<file path="config.mk">
export PLATFORM = asap7
export DESIGN_NAME = pong_match_ctrl
export DESIGN_NICKNAME = d
export VERILOG_FILES = /design/src/rtl/pong_pkg.sv /design/src/rtl/hold_timer.sv /design/src/rtl/pong_match_ctrl.sv
export SDC_FILE = /design/constraint.sdc
export NUM_CORES = 1
export LEC_CHECK = 0
export ABC_AREA = 1
export ABC_CLOCK_PERIOD_IN_PS = 450
export BUFFER_PORTS_ARGS = -buffer_cell BUFx2_ASAP7_75t_R
export CORE_MARGIN = 0.75
export CORE_UTILIZATION = 55
export CORNER = WC
export CTS_BUF_LIST = BUFx8_ASAP7_75t_R
export CTS_CLUSTER_DIAMETER = 25
export CTS_CLUSTER_SIZE = 25
export DETAILED_ROUTE_END_ITERATION = 16
export MAX_ROUTING_LAYER = M5
export PLACE_DENSITY_LB_ADDON = 0.15
export SLEW_MARGIN = 25
export SYNTH_ARGS = -nofsm -noshare
export SYNTH_HDL_FRONTEND = slang
export SYNTH_SLANG_ARGS = --single-unit
</file>
<file path="constraint.sdc">
# times in ps, capacitances in fF
create_clock -name clk -period 450 [get_ports clk]
set_input_delay 67.5 -clock clk [delete_from_list [all_inputs] [get_ports clk]]
set_output_delay 67.5 -clock clk [all_outputs]
set_load 2 [all_outputs]
</file>
<file path="src/rtl/pong_pkg.sv">
// Shared definitions for the ping-pong match controller.
// Holds the game state codes, the winner codes and the serve-mode selectors.
// The state and winner codes are also what the VGA and scoreboard logic decode.
package pong_pkg;

  // State codes are visible on the game_state output, so the values are fixed.
  typedef enum logic [2:0] {
    SERVE_P1    = 3'd0,
    SERVE_P2    = 3'd1,
    PLAYING     = 3'd2,
    GAME_END    = 3'd3,
    POINT_PAUSE = 3'd4
  } game_state_e;

  typedef enum logic [1:0] {
    WIN_NONE = 2'd0,
    WIN_P1   = 2'd1,
    WIN_P2   = 2'd2,
    WIN_DRAW = 2'd3
  } winner_e;

  // Who serves after a point has been scored.
  localparam int SERVE_LOSER  = 0;
  localparam int SERVE_WINNER = 1;

endpackage

</file>
<file path="src/rtl/hold_timer.sv">
// Load-and-count-down timer used for the pause after each point.
// Ports:
//   clk, reset : clock and synchronous active-high reset
//   load_i     : reload the counter with CYCLES-1 (has priority over counting)
//   en_i       : count down by one per cycle while nonzero
//   zero_o     : high while the counter holds zero
// Loading CYCLES-1 and exiting on the zero cycle gives a hold of exactly
// CYCLES cycles, counting the cycle right after the load.
module hold_timer #(
  parameter int CYCLES = 4,
  parameter int W      = (CYCLES > 1) ? $clog2(CYCLES) : 1
) (
  input  logic clk,
  input  logic reset,
  input  logic load_i,
  input  logic en_i,
  output logic zero_o
);

  localparam logic [W-1:0] LOAD_VAL = W'(CYCLES - 1);

  logic [W-1:0] cnt_q, cnt_d;

  // Next count: reload on request, otherwise step down until zero and stick there.
  always_comb begin
    cnt_d = cnt_q;
    if (load_i) begin
      cnt_d = LOAD_VAL;
    end else if (en_i && (cnt_q != '0)) begin
      cnt_d = cnt_q - 1'b1;
    end
  end

  // Counter register.
  always_ff @(posedge clk) begin
    if (reset) begin
      cnt_q <= '0;
    end else begin
      cnt_q <= cnt_d;
    end
  end

  assign zero_o = (cnt_q == '0);

endmodule

</file>
<file path="src/rtl/pong_match_ctrl.sv">
// Match controller for the ping-pong game: serve, play, scoring, post-point
// pause, win-by-margin / saturation win and time-limit ending.
// Ports:
//   clk, reset             : clock and synchronous active-high reset
//   p1l, p1r, p2l, p2r     : player buttons (level)
//   ball_x                 : ball horizontal position
//   time_cnt               : elapsed match seconds
//   game_state             : registered state code (see pong_pkg)
//   p1_score, p2_score     : registered scores, saturating
//   winner                 : 0 none, 1 P1, 2 P2, 3 draw
//   point_p1, point_p2     : one-cycle pulse when a point is awarded
module pong_match_ctrl
  import pong_pkg::*;
#(
  parameter int X_W          = 10,
  parameter int SCORE_W      = 4,
  parameter int TIME_W       = 6,
  parameter int GOAL_POINTS  = 7,
  parameter int WIN_BY       = 2,
  parameter int GAME_TIME    = 60,
  parameter int P1_BOARD_X   = 150,
  parameter int P2_BOARD_X   = 490,
  parameter int PAUSE_CYCLES = 50_000_000,
  parameter int SERVE_MODE   = 0
) (
  input  logic               clk,
  input  logic               reset,
  input  logic               p1l,
  input  logic               p1r,
  input  logic               p2l,
  input  logic               p2r,
  input  logic [X_W-1:0]     ball_x,
  input  logic [TIME_W-1:0]  time_cnt,
  output logic [2:0]         game_state,
  output logic [SCORE_W-1:0] p1_score,
  output logic [SCORE_W-1:0] p2_score,
  output logic [1:0]         winner,
  output logic               point_p1,
  output logic               point_p2
);

  localparam int SW1 = SCORE_W + 1;
  localparam logic [SCORE_W-1:0] SCORE_MAX = '1;
  localparam logic [SW1-1:0]     GOAL_EXT  = SW1'(GOAL_POINTS);
  localparam logic [SW1-1:0]     LEAD_EXT  = SW1'(WIN_BY);
  localparam logic [X_W-1:0]     P1_BOARD  = X_W'(P1_BOARD_X);
  localparam logic [X_W-1:0]     P2_BOARD  = X_W'(P2_BOARD_X);
  localparam logic [TIME_W:0]    TIME_EXT  = (TIME_W + 1)'(GAME_TIME);
  localparam logic               LOSER_SERVES = (SERVE_MODE == SERVE_LOSER);

  game_state_e        state_q, state_d;
  logic [SCORE_W-1:0] p1Score_q, p1Score_d;
  logic [SCORE_W-1:0] p2Score_q, p2Score_d;
  winner_e            winner_q, winner_d;
  logic               pointP1_q, pointP1_d;
  logic               pointP2_q, pointP2_d;
  logic               serverP2_q, serverP2_d;

  logic               timerLoad;
  logic               timerEn;
  logic               timerZero;
  logic               timeout;
  logic [SW1-1:0]     p1Ext, p2Ext;
  logic               p1Wins, p2Wins;
  winner_e            scoreWinner;

  hold_timer #(
    .CYCLES(PAUSE_CYCLES)
  ) u_hold_timer (
    .clk   (clk),
    .reset (reset),
    .load_i(timerLoad),
    .en_i  (timerEn),
    .zero_o(timerZero)
  );

  // Widen by one bit so the timeout threshold may sit at the top of the range.
  assign timeout = ({1'b0, time_cnt} >= TIME_EXT);

  // Scores are widened by one bit for the lead arithmetic; the subtraction is
  // only trusted after the ordering check, so it is always non-negative.
  // A saturated score ends the match on its own, whatever the lead.
  assign p1Ext  = {1'b0, p1Score_q};
  assign p2Ext  = {1'b0, p2Score_q};
  assign p1Wins = ((p1Ext >= GOAL_EXT) && (p1Ext >= p2Ext) && ((p1Ext - p2Ext) >= LEAD_EXT))
                  || (p1Score_q == SCORE_MAX);
  assign p2Wins = ((p2Ext >= GOAL_EXT) && (p2Ext >= p1Ext) && ((p2Ext - p1Ext) >= LEAD_EXT))
                  || (p2Score_q == SCORE_MAX);

  // Winner when the clock runs out: straight score comparison.
  assign scoreWinner = (p1Ext > p2Ext) ? WIN_P1 :
                       (p2Ext > p1Ext) ? WIN_P2 : WIN_DRAW;

  assign timerEn = (state_q == POINT_PAUSE);

  // Next-state logic. A goal in PLAYING beats a simultaneous timeout; the
  // timeout is looked at again when the pause expires, after the win check.
  always_comb begin
    state_d    = state_q;
    p1Score_d  = p1Score_q;
    p2Score_d  = p2Score_q;
    winner_d   = winner_q;
    serverP2_d = serverP2_q;
    pointP1_d  = 1'b0;
    pointP2_d  = 1'b0;
    timerLoad  = 1'b0;

    case (state_q)
      SERVE_P1: begin
        if (timeout) begin
          state_d  = GAME_END;
          winner_d = scoreWinner;
        end else if (p1l || p1r) begin
          state_d = PLAYING;
        end
      end

      SERVE_P2: begin
        if (timeout) begin
          state_d  = GAME_END;
          winner_d = scoreWinner;
        end else if (p2l || p2r) begin
          state_d = PLAYING;
        end
      end

      PLAYING: begin
        if (ball_x > P2_BOARD) begin
          p1Score_d  = (p1Score_q == SCORE_MAX) ? p1Score_q : p1Score_q + 1'b1;
          pointP1_d  = 1'b1;
          serverP2_d = LOSER_SERVES;
          timerLoad  = 1'b1;
          state_d    = POINT_PAUSE;
        end else if (ball_x < P1_BOARD) begin
          p2Score_d  = (p2Score_q == SCORE_MAX) ? p2Score_q : p2Score_q + 1'b1;
          pointP2_d  = 1'b1;
          serverP2_d = !LOSER_SERVES;
          timerLoad  = 1'b1;
          state_d    = POINT_PAUSE;
        end else if (timeout) begin
          state_d  = GAME_END;
          winner_d = scoreWinner;
        end
      end

      POINT_PAUSE: begin
        if (timerZero) begin
          if (p1Wins) begin
            state_d  = GAME_END;
            winner_d = WIN_P1;
          end else if (p2Wins) begin
            state_d  = GAME_END;
            winner_d = WIN_P2;
          end else if (timeout) begin
            state_d  = GAME_END;
            winner_d = scoreWinner;
          end else begin
            state_d = serverP2_q ? SERVE_P2 : SERVE_P1;
          end
        end
      end

      GAME_END: begin
        state_d = GAME_END;
      end

      default: begin
        state_d = SERVE_P1;
      end
    endcase
  end

  // State, score and output registers; reset overrides every transition.
  always_ff @(posedge clk) begin
    if (reset) begin
      state_q    <= SERVE_P1;
      p1Score_q  <= '0;
      p2Score_q  <= '0;
      winner_q   <= WIN_NONE;
      pointP1_q  <= 1'b0;
      pointP2_q  <= 1'b0;
      serverP2_q <= 1'b0;
    end else begin
      state_q    <= state_d;
      p1Score_q  <= p1Score_d;
      p2Score_q  <= p2Score_d;
      winner_q   <= winner_d;
      pointP1_q  <= pointP1_d;
      pointP2_q  <= pointP2_d;
      serverP2_q <= serverP2_d;
    end
  end

  assign game_state = state_q;
  assign p1_score   = p1Score_q;
  assign p2_score   = p2Score_q;
  assign winner     = winner_q;
  assign point_p1   = pointP1_q;
  assign point_p2   = pointP2_q;

endmodule

</file>
## Word level (Yosys, flattened, before mapping)

Cells that the tools add are included.

- Flip-flop bits (word level): 42
- Output and inout bits: 15
- Logic and storage cells: 95

- Add/subtract/negate cells: 5
- Order comparisons: 11
- Eq/ne operators: 12
- Multiplexer cells: 30
- Bitwise logic cells: 4
- Reductions and logical operators: 24

Operator list:

| cell | count |
|---|---|
| 2-to-1 mux 26 bit | 2 |
| zero test 26 bit | 1 |
| nonzero test 26 bit | 1 |
| subtractor 26 x 1 -> 26 bit, second input constant | 1 |
| 2-to-1 mux 3 bit | 8 |
| 2-to-1 mux 2 bit | 10 |
| one-hot mux 3 bit (5 select lines) | 1 |
| AND reduction 4 bit | 3 |
| >= comparator 5 x 2 -> 1 bit, second input constant | 2 |
| > comparator 10 x 9 -> 1 bit, second input constant | 1 |
| < comparator 10 x 8 -> 1 bit, second input constant | 1 |
| subtractor 4 x 4 -> 5 bit | 2 |
| adder 4 x 1 -> 4 bit, second input constant | 2 |
| equality test 4 bit, second input constant | 2 |
| >= comparator 4 x 3 -> 1 bit, second input constant | 2 |
| >= comparator 4 bit | 2 |
| > comparator 4 bit | 2 |
| 2-to-1 mux 1 bit | 8 |
| equality test 3 x 2 -> 1 bit, second input constant | 2 |
| >= comparator 6 bit, second input constant | 1 |
| inequality test 2 bit, second input constant | 3 |
| inequality test 3 bit, second input constant | 2 |
| one-hot mux 2 bit (3 select lines) | 1 |
| OR reduction 2 bit | 3 |
| 12 further kinds | 23 |

## Logic depth before layout (Yosys ltp)

Gate-level depths: netlist of the first run.

- Depth after elaboration: 8
- Depth in mapped cells: 12
- Mapped depth without buffers: 12

## Hierarchy

Synthesis of the first run repeated with hierarchy kept, for this count alone.

- Cell total of the unflattened synthesis: 399
- Area, all modules: 47.312 um^2

By module, submodules not included:

| module | instances | cells an instance | area each (um^2) | sequential area each (um^2) |
|---|---|---|---|---|
| hold_timer | 1 | 221 | 27.177 | 7.582 |
| pong_match_ctrl | 1 | 178 | 20.135 | 4.666 |

## Worst setup path before layout of the first run

No wires, ideal clock.

- Kind: register to register
- Start: register p2Score_q[0], in the netlist p2_score[0]
- End: register winner_q[1], in the netlist winner[1]
- Library setup time: 29.9 ps
- Arrival time: 436.5 ps
- Data required time: 420.1 ps
- Path slack: -16.4 ps
- Stages on the path, launching flop included: 13
- Buffers on the path: 0
- Cells stage by stage: DFFHQNx1 INVx1 NAND2x1 INVx1 FAx1 XNOR2x2 INVx1 OAI21x1 NOR2x1 OAI21x1 AOI21x1 NAND2x1 AOI21x1

- Cells in the longest elaborated chain, start to end: 8
- Elaborated cells between the ends (all ways): 23

RTL lines:

| what | line | RTL |
|---|---|---|
| from (decl) | pong_match_ctrl.sv:53 | `logic [SCORE_W-1:0] p2Score_q, p2Score_d;` |
| from (signal assigned) | pong_match_ctrl.sv:186 | `p2Score_q <= p2Score_d;` |
| subtractor 4 x 4 -> 5 bit, or another cell as far along | pong_match_ctrl.sv:87 | `assign p2Wins = ((p2Ext >= GOAL_EXT) && (p2Ext >= p1Ext) && ((p2Ext - p1Ext) >= LEAD_EXT))` |
| >= comparator 5 x 2 -> 1 bit or logical AND 1 bit (tied branches) | pong_match_ctrl.sv:87 |  |
| logical AND 1 bit | pong_match_ctrl.sv:87 |  |
| logical OR 1 bit | pong_match_ctrl.sv:88 | `\|\| (p2Score_q == SCORE_MAX);` |
| 2-to-1 mux 2 bit | pong_match_ctrl.sv:151 | `end else if (p2Wins) begin` |
| 2-to-1 mux 2 bit | pong_match_ctrl.sv:148 | `if (p1Wins) begin` |
| 2-to-1 mux 2 bit | pong_match_ctrl.sv:147 | `if (timerZero) begin` |
| one-hot mux 2 bit (3 select lines) * | pong_match_ctrl.sv:108 | `case (state_q)` |
| to (signal assigned) | pong_match_ctrl.sv:187 | `winner_q <= winner_d;` |
| to (decl) | pong_match_ctrl.sv:54 | `winner_e winner_q, winner_d;` |

Every way passes the cells marked *; elsewhere a longest branch is shown, timed or not. The select of a mux whose other input is x is not followed.
A chain may end at the register's enable or synchronous reset.

## Worst setup path in the final report of the first run

- Start: register u_hold_timer.cnt_q[7]
- End: register u_hold_timer.cnt_q[9]

- Cells in the longest elaborated chain, start to end: 2
- Elaborated cells between the ends (all ways): 3

RTL lines:

| what | line | RTL |
|---|---|---|
| from (decl) | hold_timer.sv:22 | `logic [W-1:0] cnt_q, cnt_d;` |
| from (signal assigned) | hold_timer.sv:39 | `cnt_q <= cnt_d;` |
| branches (longest 2 deep; another with subtractor 26 x 1 -> 26 bit) | -- |  |

Parallel ways; which one is timed is not known.

==> results of run 1 <==
## repair_timing
action,CTS,global route
hold buffers,0,0
setup buffers,0,2
hold endpoints to repair,0,0
resized for setup,0,3
endpoints found under the setup margin,0,10
## worst register-to-register path: cells and delay by family (launching register included)
| kind | cells | stage delay (ps) |
|---|---|---|
| compound gates | 2 | 54 |
| flops | 1 | 96 |
| buf+inv | 2 | 68 |
| simple gates | 6 | 193 |
## registers in the layout, summed over array words and instances (netlist names)
signal and flops:
game_state 3, p1_score 4, p2_score 4, point_p1 1
point_p2 1, serverP2_q 1, u_hold_timer.cnt_q 26, winner 2
## path summary, 6_finish.rpt
kind                                               to                  start  cells after the start  slack (ps)
worst min register to register            p1_score[3]            p1_score[3]                      1         100
worst max register to register  u_hold_timer.cnt_q[9]  u_hold_timer.cnt_q[7]                     10          18
worst max-delay path            u_hold_timer.cnt_q[9]  u_hold_timer.cnt_q[7]                     10          18
worst min-delay path            u_hold_timer.cnt_q[5]                  reset                      2          43
## metal layers
layer  up-vias  global-route usage (%)
M7           -                       -
M6           0                       -
M5           0                   1.865
M4          15                   1.791
M3         103                   20.35
M2        1718                   19.79
M1        1369                       -
## metrics by stage
stage	power [mW]	util (%)	hold WS (ps)
after floorplan	0.4624	-	93.13
after global placement	0.5142	63.16	99.13
after detailed placement	0.5183	63.16	99.23
after CTS	0.5772	64.45	43.47
after global routing	0.6073	64.82	44.47
final	0.5808	64.82	43.36
## report_power, final
part           leakage [nW]  switching, mW  total (mW)  internal (mW)
sequential              111         0.0193       0.149          0.129
combinational           549          0.198       0.372          0.174
clock                  18.3         0.0289      0.0599         0.0310
total                   678          0.246       0.581          0.334
## synth_stat cells (all sizes together) (2+ instances only)
cell type  instances  area [µm²]
NAND2             45       4.170
AND4               2      0.2041
NOR2              43       3.937
XNOR2              2      0.3208
AO31               2      0.4666
AOI21             50       5.832
INV               55       2.537
NOR3               2      0.3208
AND3              10      0.8748
OA21              31       3.164
OAI21             20       2.333
OR4                3      0.3062
AND2              13       1.254
XOR2              10       1.618
BUF               12       1.239
AO21              18       1.575
DFFHQN            42       12.25
NAND3              6      0.9623
OR3               13       1.137
## cell type report
class	count	area share (%)
Multi-Input combinational cell	273	55.57
Sequential cell	42	23.52
Timing Repair Buffer	69	10.30
Inverter	55	4.927
Tap cell	66	3.695
Clock buffer	5	1.680
Clock inverter	3	0.3080
## logic make-up (layout without fill, tap and decap cells)
family	Yosys count	count (layout)	synth area share (%)
buffers and inverters	67	132	8.398
adders and majority gates	1	1	0.4540
DFF	42	42	27.24
xor gates and xnor gates	12	12	4.313
and+or+nand+nor	138	138	29.47
AOI/OAI and AO/OA	122	122	30.12
==> impl_metrics.py, run 1 <==
metrics = {
    "run_status": {
        "status": "complete, no violations",
    },
    "floorplan": {
        "dieArea_um2": 111.1,
        "die_x_um": 10.54,
        "die_h_um": 10.54,
        "ios": 37,
        "coreArea_um2": 80.35,
        "initial_core_util_pct": 55.96,
        "num_rows": 33,
    },
    "detailed_routing": {
        "postRouteAntennaNets": 0,
        "viasPerCell": 6.248,
        "wl_m3_um": 408,
        "vias": 3205,
        "routed_wl_um": 769,
        "wl_m2_um": 298,
        "wl_per_cell_um": 1.499,
        "drt_pass1_iterations": 3,
        "highest_layer": "M5",
        "drt-initial-drc-count": 36,
        "wl_m4_um": 49,
        "drc": 0,
    },
    "worst_setup_path": {
        "critical_path_class": "reg2reg",
        "critPathSlowestCell": "DFFHQNx1",
        "cp.arrival_ps": 477,
        "crit_chain": "NAND2x1 > NOR2x1 > AND2x4 > NAND2x2 > INVx3 > NAND2x2 > OAI21x1 > BUFx3 > OR3x1 > AOI21x1",
        "crit_family": "simple AND/OR/NAND/NOR gates",
        "critPathMaxFanout": 5,
        "max_stage_delay_ps": 96,
        "cp_num_buf_inv": 2,
        "end_kind": "register",
        "cp.required_ps": 495,
        "critPathLaunchType": "register",
        "cpMostUsedCell": "NAND2x2",
    },
    "synth": {
        "ys_seq_area_share_pct": 27.24,
        "ys_ff_latch": 42,
        "syn-num-nets": 405,
        "ys_types": 31,
        "ys.flop_type": "DFFHQNx1",
        "synthArstFlopShare_pct": 0,
        "ys.warnings.count": 1,
        "syn_inst": 382,
        "syn-cell-area_um2": 44.97,
        "syn_area_per_cell_um2": 0.1177,
    },
    "sta": {
        "setup-violations-final": 0,
        "slew_viol_final": 0,
        "relSlewSlack_pct": 53.89,
        "rsz0062_at_grt": "false",
        "fin_crit_sh_pct": 96.04,
        "setup_slack_ps": 17.82,
        "finalHoldViolCount": 0,
        "clock_skew_ps": 3.763,
        "setup-tns-final_ps": 0,
        "post-route-min-period_ps": 432.2,
        "tightestPinTransition_ps": 147.6,
        "fmax_mhz": 2314,
    },
    "place": {
        "dp_hpwl_um": 629.4,
        "pre_cts_ws_ps": 11.71,
        "place_inst": 503,
        "io_buffers": 34,
        "place.gp.congestion": 0.5937,
        "placed_area_um2": 50.75,
    },
    "pwr": {
        "powerDensity_nw_per_um2": 11150,
        "ir_drop_mv": 3.544,
        "p_leak_nw": 678.3,
    },
    "final_layout": {
        "drive_gt1_share_pct": 33.56,
        "final_cell_mix": "62 x BUFx2, 50 x AOI21x1, 47 x INVx1",
        "fin_nets": 469,
        "antenna_cells": 0,
        "fillers": 480,
        "final_common_cell": "BUFx2",
        "finalInstanceArea_um2": 52.08,
        "stdcell_count": 513,
        "regArea_um2": 12.25,
        "area_growth_pct": 15.82,
        "multiInputGateArea_um2": 28.94,
    },
    "clocking": {
        "clk_path_buf_depth": 2,
        "h-tree-depth": 2,
        "cts_tree": "built",
        "cts_sinks": 42,
        "cts_buffers": 5,
        "clk_latency_ps": 68,
        "clkTransAtPathRegs_ps": 25,
        "clockRootBuffer": "BUFx8",
    },
    "global_route": {
        "grt_max_degree": 17,
        "grt_pass1_vias": 3159,
        "grt_pass1_wl_um": 1352,
        "gr-usage-all-layers_pct": 11.87,
        "grt-ovfl-total": 0,
    },
    "run": {
        "maxCapViolCount": 0,
    },
    "worst_hold_path": {
        "hp-class": "in2reg",
    },
}
Note: power is estimated with default switching activity, not from simulation.
==> run 2, diff against run 1 <==
--- a/config.mk
+++ b/config.mk
@@ -9,7 +9,7 @@
 export ABC_CLOCK_PERIOD_IN_PS = 450
 export BUFFER_PORTS_ARGS = -buffer_cell BUFx2_ASAP7_75t_R
 export CORE_MARGIN = 0.75
-export CORE_UTILIZATION = 55
+export CORE_UTILIZATION = 40
 export CORNER = WC
 export CTS_BUF_LIST = BUFx8_ASAP7_75t_R
 export CTS_CLUSTER_DIAMETER = 25
==> run 2 against run 1 <==
Via count grew 1.4%; maximum frequency is 0.15% higher; critical path type unchanged; total power is 1.4% higher; non-clock buffer count grew 11; clock skew decreased by 0.50 ps; largest power group unchanged; cell count grew 4.5%; critical endpoint is now u_hold_timer.cnt_q[15]; first-iteration DRC count increased by 31%; wire length is 6.4% higher; sequential share of layout area is 0.60 points lower.
==> impl_metrics.py, run 2 (synthesis gave the netlist of run 1 again) <==
metrics = {
    "run_status": {
        "status": "complete, no violations",
    },
    "global_route": {
        "grt_pass1_wl_um": 1382,
        "grt-ovfl-total": 0,
        "top_usage_layer": "M3",
        "grtUsagem3_pct": 15.57,
        "gr-usage-all-layers_pct": 9.262,
        "grt_pass1_vias": 3084,
        "grt_max_degree": 21,
        "grt.m2_usage_pct": 15.13,
        "gr-usage-m4_pct": 1.811,
    },
    "detailed_routing": {
        "drc": 0,
        "vias": 3250,
        "drt_pass1_iterations": 2,
        "viasPerCell": 6.063,
        "drt-initial-drc-count": 47,
        "postRouteAntennaNets": 0,
        "routed_wl_um": 818,
        "wl_per_cell_um": 1.526,
    },
    "floorplan": {
        "die_h_um": 12.10,
        "num_rows": 39,
        "die_x_um": 12.10,
        "ios": 37,
        "initial_core_util_pct": 40.35,
        "dieArea_um2": 146.5,
        "coreArea_um2": 111.5,
    },
    "final_layout": {
        "largest_reg_flops": 26,
        "final_cell_mix": "71 x BUFx2, 50 x AOI21x1, 45 x INVx1",
        "largest_register": "u_hold_timer.cnt_q",
        "stdcell_count": 536,
        "drive_gt1_share_pct": 35.81,
        "final_common_cell": "BUFx2",
        "antenna_cells": 0,
        "area_growth_pct": 18.87,
        "fin_nets": 480,
        "utilization_pct": 47.96,
        "finalInstanceArea_um2": 53.45,
    },
    "pwr": {
        "powerDensity_nw_per_um2": 11020,
        "ir_drop_mv": 3.432,
        "p_leak_nw": 704.8,
        "total_power_uw": 589.0,
    },
    "sta": {
        "setup-violations-final": 0,
        "clock_skew_ps": 3.259,
        "fin_crit_sh_pct": 95.89,
        "post-route-min-period_ps": 431.5,
        "tightestPinTransition_ps": 192.0,
        "finalHoldViolCount": 0,
        "relSlewSlack_pct": 40.00,
        "rsz0062_at_grt": "true",
        "fmax_mhz": 2317,
        "slew_viol_final": 0,
    },
    "place": {
        "placed_area_um2": 51.57,
        "dp_hpwl_um": 655.5,
        "io_buffers": 34,
        "place_inst": 519,
        "place.gp.congestion": 0.5507,
    },
    "clocking": {
        "clk_path_buf_depth": 2,
        "cts_sinks": 42,
        "h-tree-depth": 2,
        "cts_tree": "built",
        "clk_latency_ps": 69,
        "cts_buffers": 5,
        "clockRootBuffer": "BUFx8",
        "clkTransAtPathRegs_ps": 24,
        "hold_buffers": 0,
    },
    "worst_hold_path": {
        "hp-class": "in2reg",
    },
    "worst_setup_path": {
        "critPathMaxFanout": 14,
        "cp.required_ps": 493,
        "critical_path_class": "reg2reg",
        "cp.arrival_ps": 475,
        "end_kind": "register",
        "critPathLaunchType": "register",
    },
    "run": {
        "maxCapViolCount": 0,
    },
}
[run 2: cell type report]
class / count / area [µm²]
Fill cell: 647 / 58.00
Multi-Input combinational cell: 273 / 29.00
Sequential cell: 42 / 12.25
Timing Repair Buffer: 80 / 6.197
Inverter: 55 / 2.581
Tap cell: 78 / 2.274
Clock buffer: 6 / 1.050
Clock inverter: 2 / 0.1021
[run 2: worst paths after layout]
check | startpoint | to | slack [ps] | cells after the start
max | u_hold_timer.cnt_q[5] | u_hold_timer.cnt_q[15] | 18 | 10
min | reset | u_hold_timer.cnt_q[5] | 30 | 2
max reg2reg | u_hold_timer.cnt_q[5] | u_hold_timer.cnt_q[15] | 18 | 10
min reg2reg | serverP2_q | serverP2_q | 98 | 2
[run 2: repair_timing]
action | in CTS | in global routing
resized for setup | 0 | 2
endpoints found under the hold margin | 0 | 0
setup buffers | 0 | 9
setup endpoints to repair | 0 | 9
[run 2: metal layers]
metal,up-vias,wire length [µm]
M1,1391,-
M2,1761,336
M3,80,424
M4,18,41
M5,0,15
M6,0,0
M7,-,0
[run 2: per-stage QoR]
step | TNS [ps] | worst slack (ps) | hold slack (ps)
final | 0 | 18.48 | 29.69
after global routing | -1.269 | -0.7486 | 29.29
after CTS | 0 | 6.969 | 27.87
after detailed placement | 0 | 9.443 | 98.04
after global placement | 0 | 13.18 | 98.29
after floorplan | 0 | 1.488 | 93.13
[run 2: power by group]
| part | total (mW) | switching (mW) | leakage, nW | internal, mW |
|---|---|---|---|---|
| clock network | 0.0658 | 0.0296 | 20.9 | 0.0362 |
| registers | 0.149 | 0.0192 | 111 | 0.129 |
| logic | 0.374 | 0.198 | 573 | 0.176 |
[run 2: critical path: stages (launching register included)]
cell      delay [ps]
DFFHQNx1          88
NAND2x1           35
NOR2x1            37
AND2x4            40
NAND2x2           24
INVx3             17
NAND2x2           20
OAI21x1           32
BUFx6f            50
OA21x2            42
AOI21x1           17
==> run 3, diff against run 2 <==
--- a/config.mk
+++ b/config.mk
@@ -16,7 +16,7 @@
 export CTS_CLUSTER_SIZE = 25
 export DETAILED_ROUTE_END_ITERATION = 16
 export MAX_ROUTING_LAYER = M5
-export PLACE_DENSITY_LB_ADDON = 0.15
+export PLACE_DENSITY = 0.66
 export SLEW_MARGIN = 25
 export SYNTH_ARGS = -nofsm -noshare
 export SYNTH_HDL_FRONTEND = slang
==> run 3 against run 2 <==
Maximum frequency shrank 0.56%; clock-buffer cell count down 1; sequential power about the same.
==> impl_metrics.py, run 3 (synthesis gave the netlist of run 1 again) <==
metrics = {
    "pwr": {
        "p_leak_nw": 689.2,
        "powerDensity_nw_per_um2": 11160,
        "ir_drop_mv": 3.876,
    },
    "run": {
        "maxCapViolCount": 0,
    },
    "global_route": {
        "grt_pass1_vias": 3207,
        "gr-usage-m4_pct": 1.595,
        "gr-usage-all-layers_pct": 9.103,
        "top_usage_layer": "M2",
        "grt_pass1_wl_um": 1392,
        "grt-ovfl-total": 0,
        "grt.m2_usage_pct": 15.91,
        "grt_max_degree": 17,
        "grtUsagem3_pct": 14.82,
    },
    "run_status": {
        "status": "complete, no violations",
    },
    "sta": {
        "post-route-min-period_ps": 434.0,
        "setup-violations-final": 0,
        "clock_skew_ps": 4.459,
        "relSlewSlack_pct": 52.87,
        "finalHoldViolCount": 0,
        "fin_crit_sh_pct": 96.44,
        "setup-tns-final_ps": 0,
        "fmax_mhz": 2304,
        "hold-worst-slack_ps": 45.99,
        "tightestPinTransition_ps": 150.8,
        "setup_slack_ps": 16.04,
        "slew_viol_final": 0,
    },
    "final_layout": {
        "largest_register": "u_hold_timer.cnt_q",
        "largest_reg_flops": 26,
        "drive_gt1_share_pct": 35.32,
        "area_growth_pct": 17.83,
        "antenna_cells": 0,
        "stdcell_count": 531,
        "fin_nets": 475,
        "final_common_cell": "BUFx2",
        "fillers": 573,
        "final_cell_mix": "70 x BUFx2, 50 x AOI21x1, 45 x INVx1",
    },
    "place": {
        "dp_hpwl_um": 648.6,
        "place_inst": 519,
        "io_buffers": 34,
        "place.gp.congestion": 0.5776,
        "pre_cts_ws_ps": 13.21,
    },
    "worst_setup_path": {
        "max_stage_delay_ps": 94,
        "end_kind": "register",
        "crit_family": "simple AND/OR/NAND/NOR gates",
        "cp.required_ps": 495,
        "cp.arrival_ps": 479,
        "critical_path_class": "reg2reg",
        "cp_num_buf_inv": 2,
        "critPathLaunchType": "register",
        "critPathSlowestCell": "DFFHQNx1",
        "crit_chain": "NAND2x2 > NOR2x2 > AND2x4 > NAND2x2 > INVx3 > NAND2x2 > OAI21x1 > BUFx6f > NOR2x1 > NOR2x1 > AOI21x1",
        "cpMostUsedCell": "NAND2x2",
        "critPathMaxFanout": 16,
    },
    "clocking": {
        "clk_path_buf_depth": 2,
        "cts_sinks": 42,
        "clk_latency_ps": 70,
        "hold_buffers": 0,
        "h-tree-depth": 2,
        "cts_buffers": 5,
        "clkTransAtPathRegs_ps": 25,
        "cts_tree": "built",
        "clockRootBuffer": "BUFx8",
    },
    "detailed_routing": {
        "viasPerCell": 6.121,
        "vias": 3250,
        "postRouteAntennaNets": 0,
        "wl_per_cell_um": 1.495,
        "drt-initial-drc-count": 44,
        "drc": 0,
        "routed_wl_um": 794,
        "drt_pass1_iterations": 3,
    },
    "floorplan": {
        "num_rows": 39,
        "coreArea_um2": 111.5,
        "ios": 37,
        "die_h_um": 12.10,
        "dieArea_um2": 146.5,
        "die_x_um": 12.10,
        "initial_core_util_pct": 40.35,
    },
    "worst_hold_path": {
        "hp-class": "in2reg",
    },
}
==> run 3: area by class of cell <==
type	count	area, µm²	share of cell area, %
Clock buffer	5	0.8748	1.651
Clock inverter	3	0.2479	0.4678
Inverter	55	2.566	4.843
Multi-Input combinational cell	273	29.06	54.84
Sequential cell	42	12.25	23.12
Tap cell	78	2.274	4.293
Timing Repair Buffer	75	5.715	10.79
==> run 3: worst reg2reg max path, stage delays in order (launching register included) <==
cell	delay (ps)
DFFHQNx1	94
NAND2x2	34
NOR2x2	34
AND2x4	42
NAND2x2	25
INVx3	18
NAND2x2	21
OAI21x1	26
BUFx6f	44
NOR2x1	31
NOR2x1	23
AOI21x1	20
==> run 3: repair_timing <==
| action | CTS | global route |
|---|---|---|
| setup endpoints to repair | 0 | 15 |
| gates resized for setup | 0 | 3 |
| setup buffers | 0 | 4 |
==> run 3: per-layer routing <==
layer,wire (µm),vias up,part of all wire [%]
M1,-,1381,-
M2,326,1749,41
M3,399,106,50
M4,54,14,6.8
M5,13,0,1.6
M6,0,0,0
M7,0,-,0
==> run 3: stage by stage <==
step	cell area [µm²]	util, %	total power [mW]
finish	52.98	47.54	0.5911
global route	52.98	47.54	0.6180
CTS	52.56	47.16	0.5882
detailed placement	51.44	46.15	0.5248
global placement	51.44	46.15	0.5212
floorplan	44.99	-	0.4624
==> run 3: path summary, 6_finish.rpt <==
check                        start                     end  slack, ps  cells past startpoint
max          u_hold_timer.cnt_q[0]  u_hold_timer.cnt_q[12]         16                     11
min                          reset             p1_score[3]         46                      2
max reg2reg  u_hold_timer.cnt_q[0]  u_hold_timer.cnt_q[12]         16                     11
min reg2reg             serverP2_q              serverP2_q         98                      2
==> run 3: report_power, final <==
group	switching (mW)	leakage (nW)	internal, mW
clock	0.0320	20.4	0.0322
sequential	0.0195	111	0.129
combinational	0.201	558	0.176
